[config.mk]
export PLATFORM = ihp-sg13g2
export DESIGN_NAME = mmio_responder
export DESIGN_NICKNAME = d
export VERILOG_FILES = /design/src/rtl/mmio_responder.sv
export SDC_FILE = /design/constraint.sdc
export NUM_CORES = 1
export LEC_CHECK = 0
export BUFFER_PORTS_ARGS = -buffer_cell sg13g2_buf_4
export CAP_MARGIN = 5
export CORE_MARGIN = 20
export CORE_UTILIZATION = 53
export CTS_BUF_LIST = sg13g2_buf_16
export DETAILED_ROUTE_END_ITERATION = 7
export PLACE_DENSITY = 0.82
export SLEW_MARGIN = 20
export SYNTH_ARGS = -nofsm -noshare
export SYNTH_HDL_FRONTEND = slang
export SYNTH_SLANG_ARGS = --single-unit
[constraint.sdc]
create_clock -name CLK -period 2.1 [get_ports CLK]
set_clock_uncertainty 0.05 [all_clocks]
set_input_delay 0.315 -clock CLK [delete_from_list [all_inputs] [get_ports CLK]]
set_output_delay 0.315 -clock CLK [all_outputs]
set_load 0.1 [all_outputs]
[src/rtl/mmio_responder.sv]
// MMIO device window: tohost halt register, console TX FIFO and an optional machine timer.
// Define MMIO_RESPONDER_TIMER_EN to build the mtime/mtimecmp timer block.
module mmio_responder #(
    parameter logic [31:0] BASE_ADDR  = 32'h0200_0000,
    parameter int          FIFO_DEPTH = 8
) (
    input  logic        CLK,
    input  logic        RESET,
    input  logic        in_read_enable,
    input  logic [31:0] in_read_address,
    output logic [31:0] out_read_data,
    output logic        out_read_exception_valid,
    output logic [3:0]  out_read_exception_code,
    input  logic        in_write_enable,
    input  logic [31:0] in_write_address,
    input  logic [31:0] in_write_data,
    output logic        out_write_exception_valid,
    output logic [3:0]  out_write_exception_code,
    output logic        out_console_valid,
    output logic [7:0]  out_console_char,
    input  logic        in_console_ready,
    output logic        out_timer_interrupt,
    output logic        out_halt,
    output logic [31:0] out_halt_code
);

    localparam int PTR_W = $clog2(FIFO_DEPTH);
    localparam int CNT_W = PTR_W + 1;

    localparam logic [11:0] OFS_TOHOST   = 12'h000;
    localparam logic [11:0] OFS_CONSOLE  = 12'h004;
    localparam logic [11:0] OFS_MTIME_LO = 12'h008;
    localparam logic [11:0] OFS_MTIME_HI = 12'h00C;
    localparam logic [11:0] OFS_CMP_LO   = 12'h010;
    localparam logic [11:0] OFS_CMP_HI   = 12'h014;

    // Timer offsets stay mapped even without the timer so software never faults on them.
    function automatic logic is_mapped(input logic [11:0] ofs);
        return (ofs == OFS_TOHOST) || (ofs == OFS_CONSOLE) ||
               (ofs == OFS_MTIME_LO) || (ofs == OFS_MTIME_HI) ||
               (ofs == OFS_CMP_LO) || (ofs == OFS_CMP_HI);
    endfunction

    logic [11:0] rd_ofs;
    logic [11:0] wr_ofs;
    logic        rd_hit;
    logic        wr_hit;
    logic        wr_ok;

    assign rd_ofs = in_read_address[11:0];
    assign wr_ofs = in_write_address[11:0];
    assign rd_hit = in_read_enable && !RESET && (in_read_address[31:12] == BASE_ADDR[31:12]);
    assign wr_hit = in_write_enable && !RESET && (in_write_address[31:12] == BASE_ADDR[31:12]);

    always_comb begin
        out_write_exception_valid = 1'b0;
        out_write_exception_code  = 4'd0;
        wr_ok                     = 1'b0;
        if (wr_hit) begin
            if (in_write_address[1:0] != 2'b00) begin
                out_write_exception_valid = 1'b1;
                out_write_exception_code  = 4'd6;
            end else if (!is_mapped(wr_ofs)) begin
                out_write_exception_valid = 1'b1;
                out_write_exception_code  = 4'd7;
            end else begin
                wr_ok = 1'b1;
            end
        end
    end

    logic [7:0]       fifo_mem [FIFO_DEPTH];
    logic [PTR_W-1:0] wr_ptr;
    logic [PTR_W-1:0] rd_ptr;
    logic [CNT_W-1:0] count;
    logic             overflow;
    logic             full;
    logic             push;
    logic             pop;
    logic             push_ok;
    logic [7:0]       count_byte;

    assign full              = (count == CNT_W'(FIFO_DEPTH));
    assign push              = wr_ok && (wr_ofs == OFS_CONSOLE);
    assign pop               = out_console_valid && in_console_ready;
    // A pop in the same cycle frees the slot, so a push to a full FIFO is still taken.
    assign push_ok           = push && (!full || pop);
    assign out_console_valid = (count != '0);
    assign out_console_char  = fifo_mem[rd_ptr];
    assign count_byte        = 8'(count);

    always_ff @(posedge CLK) begin
        if (RESET) begin
            wr_ptr   <= '0;
            rd_ptr   <= '0;
            count    <= '0;
            overflow <= 1'b0;
        end else begin
            if (push_ok) begin
                wr_ptr <= wr_ptr + PTR_W'(1);
            end
            if (pop) begin
                rd_ptr <= rd_ptr + PTR_W'(1);
            end
            if (push_ok && !pop) begin
                count <= count + CNT_W'(1);
            end else if (pop && !push_ok) begin
                count <= count - CNT_W'(1);
            end
            if (push && !push_ok) begin
                overflow <= 1'b1;
            end
        end
    end

    always_ff @(posedge CLK) begin
        if (push_ok) begin
            fifo_mem[wr_ptr] <= in_write_data[7:0];
        end
    end

    always_ff @(posedge CLK) begin
        if (RESET) begin
            out_halt      <= 1'b0;
            out_halt_code <= '0;
        end else if (wr_ok && (wr_ofs == OFS_TOHOST) && in_write_data[0] && !out_halt) begin
            out_halt      <= 1'b1;
            out_halt_code <= {1'b0, in_write_data[31:1]};
        end
    end

`ifdef MMIO_RESPONDER_TIMER_EN
    logic [63:0] mtime;
    logic [63:0] mtimecmp;
    logic        timer_irq;

    // A software write to either mtime half replaces the whole increment for that cycle.
    always_ff @(posedge CLK) begin
        if (RESET) begin
            mtime     <= '0;
            mtimecmp  <= '1;
            timer_irq <= 1'b0;
        end else begin
            if (wr_ok && (wr_ofs == OFS_MTIME_LO)) begin
                mtime <= {mtime[63:32], in_write_data};
            end else if (wr_ok && (wr_ofs == OFS_MTIME_HI)) begin
                mtime <= {in_write_data, mtime[31:0]};
            end else begin
                mtime <= mtime + 64'd1;
            end
            if (wr_ok && (wr_ofs == OFS_CMP_LO)) begin
                mtimecmp <= {mtimecmp[63:32], in_write_data};
            end
            if (wr_ok && (wr_ofs == OFS_CMP_HI)) begin
                mtimecmp <= {in_write_data, mtimecmp[31:0]};
            end
            timer_irq <= (mtime >= mtimecmp);
        end
    end

    assign out_timer_interrupt = timer_irq;
`else
    assign out_timer_interrupt = 1'b0;
`endif

    always_comb begin
        out_read_data            = '0;
        out_read_exception_valid = 1'b0;
        out_read_exception_code  = 4'd0;
        if (rd_hit) begin
            if (in_read_address[1:0] != 2'b00) begin
                out_read_exception_valid = 1'b1;
                out_read_exception_code  = 4'd4;
            end else if (!is_mapped(rd_ofs)) begin
                out_read_exception_valid = 1'b1;
                out_read_exception_code  = 4'd5;
            end else begin
                case (rd_ofs)
                    OFS_CONSOLE:  out_read_data = {23'b0, overflow, count_byte};
`ifdef MMIO_RESPONDER_TIMER_EN
                    OFS_MTIME_LO: out_read_data = mtime[31:0];
                    OFS_MTIME_HI: out_read_data = mtime[63:32];
                    OFS_CMP_LO:   out_read_data = mtimecmp[31:0];
                    OFS_CMP_HI:   out_read_data = mtimecmp[63:32];
`endif
                    default:      out_read_data = '0;
                endcase
            end
        end
    end

endmodule
# [Yosys cells after proc, flatten, opt, wreduce, memory -nomap -nowiden]
# Memory sizes are Yosys's and may differ from the RTL's. A register that Yosys moved wholly into a read port is not among the register bits.
# Index checks and enable logic that the tools add are counted.
[classes] n_addsub=4 eq_ne=13 muxes=25 reduce_logical=35
[op_table] op="== test 12 x 4 -> 1 bit (second input constant)" count=4
[op_table] op="== test 12 x 5 -> 1 bit (second input constant)" count=4
[op_table] op="== test 20 x 14 -> 1 bit (second input constant)" count=2
[op_table] op="2-to-1 mux 9 bit" count=4
[op_table] op="== test 12 x 3 -> 1 bit (second input constant)" count=2
[op_table] op="logical NOT 12 bit" count=2
[op_table] op="2-to-1 mux 3 bit" count=8
[op_table] op="logical AND 1 bit" count=13
[op_table] op="logical OR 1 bit" count=11
[op_table] op="2-to-1 mux 1 bit" count=11
[op_table] op="2-to-1 mux 4 bit" count=2
[op_table] op="adder 3 x 1 -> 3 bit (second input constant)" count=2
[op_table] op="nonzero test 2 bit" count=3
[op_table] op="logical NOT 1 bit" count=5
[op_table] op="adder 4 x 1 -> 4 bit (second input constant)" count=1
[op_table] op="== test 4 bit (second input constant)" count=1
[op_table] op="nonzero test 4 bit" count=1
[op_table] op="subtractor 4 x 1 -> 4 bit (second input constant)" count=1
[totals] register_bits=43 ram_bits=64 output_inout_bits=85 memories=1
[memory_table] name="fifo_mem" words=8 word_bits=8 rd=1 rd_clocked_by_memory_dff=1 wr=1 line="72" text="logic [7:0] fifo_mem [FIFO_DEPTH];"

# [Depth between registers and ports, before layout]
# Gate-level depths: netlist (run 1).
[depth] depth_word=15 ltp_mapped=9 mapped_depth_nobuf=7

# [Worst setup path after synthesis (run 1)]
# No wires, ideal clock.
[synth_timing] path_type="input-to-output" start="input RESET" end="output out_read_exception_code[0]" t_arrival_ns=1.706 required_ns=1.735 path_slack_ns=0.029 path_stages=6 path_buffers=1 cell_sequence="buf_1 > nor4_1 > nand4_1 > nor4_1 > and2_1 > and2_1"
[synth_between] elab_chain_len=4
[synth_rtl] item="from (decl)" line="8" text="input logic RESET,"
[synth_rtl] item="logical NOT 1 bit" line="52" text="assign rd_hit = in_read_enable && !RESET && (in_read_address[31:12] == BASE_ADDR[31:12]);"
[synth_rtl] item="logical AND 1 bit (2 in series)" line="52"
[synth_rtl] item="2-to-1 mux 3 bit" line="170" text="if (rd_hit) begin"
[synth_rtl] item="to (decl)" line="13" text="output logic [3:0] out_read_exception_code,"
# No other way between the ends.

# [Worst setup path after layout (run 1)]
[layout_timing] start="input RESET" end="output out_read_data[1]"
[layout_between] elab_chain_len=4
[layout_rtl] item="logical NOT 1 bit" line="52"
[layout_rtl] item="logical AND 1 bit (2 in series)" line="52"
[layout_rtl] item="2-to-1 mux 9 bit" line="170"
[layout_rtl] item="to (decl)" line="11" text="output logic [31:0] out_read_data,"
# No other way between the ends.

==> results of run 1 <==
path summary, 6_finish.rpt:
check                     from  depth (start not counted)  slack, ns                end
max                      RESET                          8       0.18   out_read_data[1]
min          in_write_data[29]                          3       0.22  out_halt_code[28]
max reg2reg           count[1]                          7       0.44     fifo_mem[3][4]
min reg2reg           overflow                          2       0.23           overflow
layout make-up:
class	instances	area (um2)
Multi-Input combinational cell	295	3885
Sequential cell	110	5389
Fill cell	713	4531
Clock inverter	2	10.89
Timing Repair Buffer	192	2544
Tie cell	142	1031
Inverter	12	65.32
Clock buffer	17	771.1
cell usage after synthesis, types with 2 or more instances:
cell / count
nand2_1: 70
or4_1: 2
nand4_1: 4
nor3_2: 5
or3_1: 4
nor4_2: 4
buf_4: 12
a22oi_1: 2
a21oi_1: 38
and4_1: 4
mux4_1: 16
nor4_1: 11
and3_1: 3
buf_2: 4
nor2_1: 18
xor2_1: 5
nor2b_1: 2
buf_1: 53
nand3_1: 5
inv_1: 12
and2_2: 2
buf_8: 7
mux2_1: 72
or2_1: 2
and2_1: 11
nand2b_1: 3
dfrbpq_1: 110
o21ai_1: 3
xnor2_1: 3
metrics by stage:
step	util [%]	worst slack (ns)	std cells	cell area, um2
after CTS	75.14	0.1684	770	13700
final	75.14	0.1812	770	13700
after global routing	75.14	0.03676	770	13700
after floorplan	-	0.02927	635	11130
after global placement	70.85	0.1252	751	12910
after detailed placement	70.85	0.08727	751	12910
metal layers:
| layer | vias to the layer above | global-route usage, % |
|---|---|---|
| Metal2 | 1882 | 22.07 |
| Metal5 | - | 0 |
| Metal4 | 4 | 0.1440 |
| Metal1 | 2181 | - |
| Metal3 | 90 | 16.54 |
critical path, delay by kind of cell:
family	cells	cell delay [ns]
simple gates	5	0.86
buf+inv	3	0.39
cell usage in the layout, fill, tap and decap left out, types with 5 or more instances in the layout:
master | Yosys | final
a21oi_1 | 38 | 38
and2_1 | 11 | 11
buf_1 | 53 | 31
buf_16 | 0 | 17
buf_2 | 4 | 5
buf_4 | 12 | 155
dfrbpq_1 | 110 | 110
inv_1 | 12 | 14
mux2_1 | 72 | 72
mux4_1 | 16 | 16
nand2_1 | 70 | 70
nand3_1 | 5 | 5
nor2_1 | 18 | 18
nor3_2 | 5 | 5
nor4_1 | 11 | 11
tiehi | 1 | 110
tielo | 1 | 32
xor2_1 | 5 | 5
state kept, by name, indices dropped and copies added, names as in the netlist, named ones only:
signal,count
out_halt_code,31
wr_ptr,3
rd_ptr,3
count,4
overflow,1
fifo_mem,64
out_halt,1
logic make-up (layout without fill, tap and decap cells):
family | count (synthesis) | in the layout | synth area share (%)
compound gates | 44 | 44 | 4.036
xor+xnor | 8 | 8 | 1.148
buf+inv | 88 | 223 | 8.163
flops | 110 | 110 | 53.28
mux | 88 | 88 | 18.95
other cells | 2 | 142 | 0.1435
simple gates | 155 | 155 | 14.28
report_power, final:
group	internal, uW	switching, uW
Sequential	2870	23.6
Combinational	167	264
Clock	1170	574
==> results.json, run 1 <==
{
  "status": "finished, violations left",
  "violations": "fanout limit",
  "grt_max_degree": 17,
  "synth_top_cell_area_share_pct": 53.28,
  "drtIter0Drc": 231,
  "num_antenna_cells": 0,
  "critPathMaxFanout": 8,
  "cts_tree": "done",
  "path_clk_slew_ns": 0.03,
  "wl_metal2_mm": 10.61,
  "grtUsageTotal_pct": 9.543,
  "antenna_found_initial": 0,
  "num_rows": 35,
  "nNetsFinal": 871,
  "ys_seq_elements": 110,
  "finalPower_uw": 5068,
  "syn_avg_cell_area_um2": 20.43,
  "initial_core_util_pct": 55.49,
  "dieHeight_um": 178.1,
  "p_leak_uw": 0.4007,
  "portBuffers": 153,
  "routedWlPerCell_um": 28.28,
  "drv_fanout": 1,
  "synth_cell_types": 37,
  "cts_resized": 0,
  "die_width_um": 178.1,
  "fin_setup_tns_ns": 0,
  "period_share_pct": 91.37,
  "core_region_area_mm2": 0.01823,
  "cts_setup_buffers": 0,
  "fin_hold_ws_ns": 0.2239,
  "cp-end-kind": "output pin",
  "syn_inst": 495,
  "ant_nets": 0,
  "critical_path_class": "in -> out",
  "cp_data_arrival_time_ns": 1.55,
  "dieArea_mm2": 0.03173,
  "finalMaxSlewViolations": 0,
  "grt_pass1_vias": 4646,
  "grt_overflow": 0,
  "top_layer": "Metal5",
  "path_cells": "buf_4 -> buf_1 -> nor4_1 -> nand4_1 -> nor4_1 -> and4_1 -> and2_1 -> buf_4",
  "cts_sinks": 110,
  "ys_seq_area_share_pct": 53.28,
  "dp_hpwl_mm": 17.71,
  "yosysWarningCount": 1,
  "wl_metal3_mm": 10.65,
  "via_count": 4157,
  "fmax_mhz": 521.2,
  "synth-main-ff-cell": "dfrbpq_1",
  "critPathRequiredTime_ns": 1.74,
  "syn-cell-area_mm2": 0.01011,
  "cpPeakStageDelay_ns": 0.25,
  "cp-start-kind": "input port",
  "drive_gt1_share_pct": 25.06,
  "max_slew_margin_pct": 84.83,
  "irDropWorstVdd_mv": 3.621,
  "clockBufferDepth": 2,
  "synth_area_leaders": "dfrbpq_1 (53%), mux2_1 (13%), mux4_1 (6.0%), nand2_1 (5.0%), buf_1 (3.8%)",
  "rsz0062_at_grt": "no",
  "wl_mm": 21.78,
  "hold_viol_final": 0,
  "via_per_inst": 5.399,
  "setup_violations": 0,
  "drc": 0,
  "gp_congestion": 0.6854,
  "power.density_mw_per_mm2": 370.0,
  "grt_pass1_wl_mm": 33.29,
  "htree_levels": 4,
  "cap_violations": 0,
  "hp-class": "in -> reg",
  "cpMaxStageDelayCell": "and4_1",
  "io-pin-count": 186,
  "root_buffer": "buf_16",
  "hold_buffers": 0,
  "synth_top_area_cell": "dfrbpq_1",
  "firstDrtPassIters": 4,
  "metal4WireLength_um": 510,
  "numCtsBuffers": 17,
  "area_growth_pct": 35.41,
  "clock_latency_ns": 0.21,
  "period_needed_ns": 1.919,
  "tapCellCount": 0,
  "worst_slew_pin_slew_ns": 0.3804
}
Power figures use the tool's default switching activity.
==> run 2: changes to the inputs <==
--- a/config.mk
+++ b/config.mk
@@ -7,7 +7,6 @@
 export LEC_CHECK = 0
 export BUFFER_PORTS_ARGS = -buffer_cell sg13g2_buf_4
 export CAP_MARGIN = 5
-export CORE_MARGIN = 20
 export CORE_UTILIZATION = 53
 export CTS_BUF_LIST = sg13g2_buf_16
 export DETAILED_ROUTE_END_ITERATION = 7
==> results.json, run 2 (synthesis results as in run 1) <==
{
  "status": "finished, violations left",
  "violations": "fanout limit",
  "multi_input_area_mm2": 0.003885,
  "nFillCells": 773,
  "startpoint": "RESET",
  "grt_max_degree": 17,
  "grt_pass1_wl_mm": 32.10,
  "irDropWorstVdd_mv": 3.898,
  "cts_tree": "done",
  "drc": 0,
  "cpMaxStageDelayCell": "or3_1",
  "final_common_cell": "buf_4",
  "antenna_found_initial": 0,
  "area_growth_pct": 35.07,
  "finalMaxSlewViolations": 0,
  "grt_overflow": 0,
  "critical_path_class": "in -> reg",
  "num_rows": 36,
  "fmax_mhz": 551.8,
  "grtUsageTotal_pct": 9.568,
  "clockBufferDepth": 2,
  "gp_congestion": 0.6330,
  "cp-end-kind": "flop",
  "root_buffer": "buf_16",
  "top_register": "fifo_mem",
  "wl_mm": 21.00,
  "nNetsFinal": 868,
  "layout_common_cells": "buf_4 (154), dfrbpq_1 (110), tiehi (110)",
  "regArea_mm2": 0.005389,
  "fin_setup_tns_ns": 0,
  "initial_core_util_pct": 53.95,
  "reg.largest.list": "fifo_mem (64), out_halt_code (31), count (4)",
  "p_leak_uw": 0.4281,
  "finalPower_uw": 5066,
  "numCtsBuffers": 17,
  "cap_violations": 0,
  "dieArea_mm2": 0.02998,
  "via_per_inst": 5.248,
  "cpPeakStageDelay_ns": 0.34,
  "drtIter0Drc": 249,
  "dieHeight_um": 173.1,
  "dp_hpwl_mm": 16.83,
  "clock_latency_ns": 0.21,
  "firstDrtPassIters": 4,
  "io-pin-count": 186,
  "min_from": "in_write_data[8]",
  "via_count": 4025,
  "cp-start-kind": "input port",
  "cts_sinks": 110,
  "max_slew_margin_pct": 82.90,
  "cp_data_arrival_time_ns": 1.86,
  "grt_pass1_vias": 4429,
  "drive_gt1_share_pct": 25.68,
  "hp-class": "in -> reg",
  "drv_fanout": 1,
  "power.density_mw_per_mm2": 370.8,
  "worst_slew_pin_slew_ns": 0.4287,
  "period_share_pct": 86.30,
  "routedWlPerCell_um": 27.38,
  "path_cells": "buf_4 -> nor4_1 -> and2_1 -> and3_2 -> nand4_1 -> nand2b_2 -> buf_1 -> or3_1 -> mux2_1",
  "critPathMaxFanout": 8,
  "die_width_um": 173.1,
  "ant_nets": 0,
  "hold_buffers": 0,
  "hold_viol_final": 0,
  "critPathBufInv": 2,
  "hold-path-cell-count": 3,
  "critPathRequiredTime_ns": 2.14,
  "num_antenna_cells": 0,
  "core_region_area_mm2": 0.01875,
  "setup_violations": 0,
  "path_clk_slew_ns": 0.03,
  "cts_setup_buffers": 0,
  "rsz0062_at_grt": "no",
  "path_delay_family": "simple AND/OR/NAND/NOR gates",
  "cts_resized": 0,
  "cp.depth": 9,
  "htree_levels": 4,
  "tapCellCount": 0,
  "rr_startpoint": "count[1]",
  "reg2reg_depth": 6,
  "portBuffers": 153,
  "largest_reg_flops": 64,
  "period_needed_ns": 1.812
}
-- run 2: cell count changes in the layout (fill, tap and decap cells not counted) --
cell / delta
buf_2: +6
buf_8: -1
buf_4: -1
buf_1: -7
-- run 2: metrics by stage --
stage / util (%) / hold WS, ns / instances / instance area (um2) / worst slack [ns]
CTS: 72.87 / 0.2114 / 767 / 13660 / 0.2945
finish: 72.87 / 0.2270 / 767 / 13660 / 0.2876
global route: 72.87 / 0.2084 / 767 / 13660 / 0.1518
floorplan: - / 0.2106 / 635 / 11130 / 0.02927
detailed placement: 68.70 / 0.2332 / 748 / 12880 / 0.06838
global placement: 68.70 / 0.2249 / 748 / 12880 / 0.1339
-- run 2: metal layers --
| layer | share of wire (%) | GRT usage, % | wire length, um |
|---|---|---|---|
| Metal3 | 46 | 15.25 | 9713 |
| Metal2 | 50 | 24.00 | 10570 |
| Metal4 | 3.4 | 0 | 705 |
| Metal5 | 0.052 | 0 | 11 |
-- run 2: worst min-delay path, delay by kind of cell --
family / cells / cell delay (ns)
compound gates: 1 / 0.05
simple gates: 1 / 0.04
buf+inv: 1 / 0.06
-- run 2: layout make-up --
| class | instances | area share, % |
|---|---|---|
| clock buffers | 17 | 5.645 |
| inverters | 12 | 0.4782 |
| multi-input cells | 295 | 28.44 |
| clock inverters | 2 | 0.07969 |
| repair buffers | 189 | 18.37 |
| flip-flops and latches | 110 | 39.45 |
| tie cells | 142 | 7.544 |
-- run 2: where the power goes --
group          internal (uW)  switching, uW  total [uW]
registers               2870           28.0        2900
clock network           1170            575        1750
logic                    166            257         423
total                   4210            860        5070
-- run 2: path summary, 6_finish.rpt --
| check | to | slack (ns) |
|---|---|---|
| worst max-delay path | fifo_mem[1][0] | 0.29 |
| worst min-delay path | out_halt_code[7] | 0.23 |
| worst max register to register | fifo_mem[1][0] | 0.48 |
| worst min register to register | overflow | 0.24 |
==> run 3: changes to the inputs <==
--- a/config.mk
+++ b/config.mk
@@ -10,6 +10,7 @@
 export CORE_UTILIZATION = 53
 export CTS_BUF_LIST = sg13g2_buf_16
 export DETAILED_ROUTE_END_ITERATION = 7
+export MAX_ROUTING_LAYER = Metal4
 export PLACE_DENSITY = 0.82
 export SLEW_MARGIN = 20
 export SYNTH_ARGS = -nofsm -noshare
==> results.json, run 3 (synthesis results as in run 1) <==
{
  "nNetsFinal": 868,
  "fmax_mhz": 548.9,
  "via_count": 4008,
  "cts_sinks": 110,
  "cts_resized": 0,
  "status": "finished, violations left",
  "rsz0062_at_grt": "no",
  "clock_latency_ns": 0.21,
  "num_rows": 36,
  "wl_mm": 21.00,
  "initial_core_util_pct": 53.95,
  "p_leak_uw": 0.4281,
  "drtIter0Drc": 236,
  "rrSetupSlack_ns": 0.45,
  "instances_no_fill": 767,
  "root_buffer": "buf_16",
  "antenna_found_initial": 0,
  "hold_buffers": 0,
  "ant_nets": 0,
  "violations": "fanout limit",
  "cts_setup_buffers": 0,
  "drv_fanout": 1,
  "min_from": "in_write_data[29]",
  "final_common_cell": "buf_4",
  "grtUsageTotal_pct": 13.28,
  "hold-path-cell-count": 3,
  "hold_viol_final": 0,
  "hp-class": "in -> reg",
  "numCtsBuffers": 17,
  "critPathRequiredTime_ns": 2.14,
  "cp-start-kind": "input port",
  "dieArea_mm2": 0.02998,
  "switching_share_pct": 16.99,
  "switching_power_uw": 860.9,
  "reg.largest.list": "fifo_mem (64), out_halt_code (31), count (4)",
  "reg2reg_depth": 6,
  "top_register": "fifo_mem",
  "cts_tree": "done",
  "cap_violations": 0,
  "fin_setup_tns_ns": 0,
  "cp_data_arrival_time_ns": 1.86,
  "reg2reg_to": "fifo_mem[1][0]",
  "clockBufferDepth": 2,
  "path_clk_slew_ns": 0.03,
  "core_region_area_mm2": 0.01875,
  "largest_reg_flops": 64,
  "grt_pass1_wl_mm": 32.20,
  "gp_congestion": 0.8055,
  "layout_common_cells": "buf_4 (154), dfrbpq_1 (110), tiehi (110)",
  "htree_levels": 4,
  "die_width_um": 173.1,
  "irDropWorstVdd_mv": 3.898,
  "drc": 0,
  "grt_pass1_vias": 4455,
  "dieHeight_um": 173.1,
  "num_antenna_cells": 0,
  "routedWlPerCell_um": 27.38,
  "power.density_mw_per_mm2": 370.9,
  "dp_hpwl_mm": 16.83,
  "rr_startpoint": "count[1]",
  "portBuffers": 153,
  "cp-end-kind": "flop",
  "tapCellCount": 0,
  "via_per_inst": 5.226,
  "pwr-share-seq_pct": 57.2,
  "whs_endpoint": "out_halt_code[28]",
  "period_share_pct": 86.75,
  "period_needed_ns": 1.822,
  "setup_violations": 0,
  "area_growth_pct": 35.07,
  "grt_overflow": 0,
  "drive_gt1_share_pct": 25.68,
  "pwr-share-comb_pct": 8.4,
  "grt_max_degree": 17,
  "power.share.clock_pct": 34.5,
  "critPathMaxFanout": 8,
  "firstDrtPassIters": 4,
  "dp.cells": 748,
  "io-pin-count": 186,
  "finalMaxSlewViolations": 0,
  "critical_path_class": "in -> reg",
  "internal_power_uw": 4205,
  "max_slew_margin_pct": 82.73,
  "worst_slew_pin_slew_ns": 0.4330
}
-- run 3: stage by stage --
step                power [uW]  hold slack, ns  cell area, um2  util, %  setup WS [ns]
detailed placement        3335          0.2332           12880    68.70        0.06838
finish                    5067          0.2278           13660    72.87         0.2783
CTS                       5079          0.2114           13660    72.87         0.2945
floorplan                 3206          0.2106           11130        -        0.02927
global placement          3327          0.2249           12880    68.70         0.1339
global route              5187          0.1884           13660    72.87         0.1651
-- run 3: metal layers --
metal / up-vias / routed length [um] / global-route usage (%)
Metal5: - / 0 / -
Metal3: 66 / 9846 / 15.35
Metal2: 1766 / 10660 / 23.85
Metal1: 2176 / - / -
Metal4: 0 / 490 / 0
-- run 3: cell type report --
| type | instances | area (um2) |
|---|---|---|
| Sequential cell | 110 | 5389 |
| Fill cell | 773 | 5086 |
| Multi-Input combinational cell | 295 | 3885 |
| Timing Repair Buffer | 189 | 2509 |
| Tie cell | 142 | 1031 |
| Clock buffer | 17 | 771.1 |
| Inverter | 12 | 65.32 |
| Clock inverter | 2 | 10.89 |
-- run 3: worst max path at each step --
stage                        startpoint                          to  slack [ns]  cells after the start
global route                      RESET            out_read_data[3]        0.17                      7
global placement    in_write_address[8]              fifo_mem[1][6]        0.13                      9
detailed placement                RESET              fifo_mem[1][0]        0.07                      9
finish                            RESET              fifo_mem[1][0]        0.28                      9
CTS                               RESET              fifo_mem[1][0]        0.29                      9
floorplan                         RESET  out_read_exception_code[0]        0.03                      6
-- run 3: worst max-delay path, stage by stage --
cell,delay [ns]
buf_4,0.07
nor4_1,0.16
and2_1,0.13
and3_2,0.16
nand4_1,0.14
nand2b_2,0.21
buf_1,0.14
or3_1,0.35
mux2_1,0.20
-- run 3: power groups by stage --
| stage | Clock (uW) | Combinational [uW] | Sequential, uW |
|---|---|---|---|
| 2_1_floorplan | 0 | 309 | 2900 |
| 5_1_grt | 1840 | 451 | 2900 |
| 3_3_place_gp | 0 | 408 | 2920 |
| 4_1_cts | 1770 | 416 | 2900 |
| 3_5_place_dp | 0 | 414 | 2920 |
| 6_report | 1750 | 424 | 2900 |
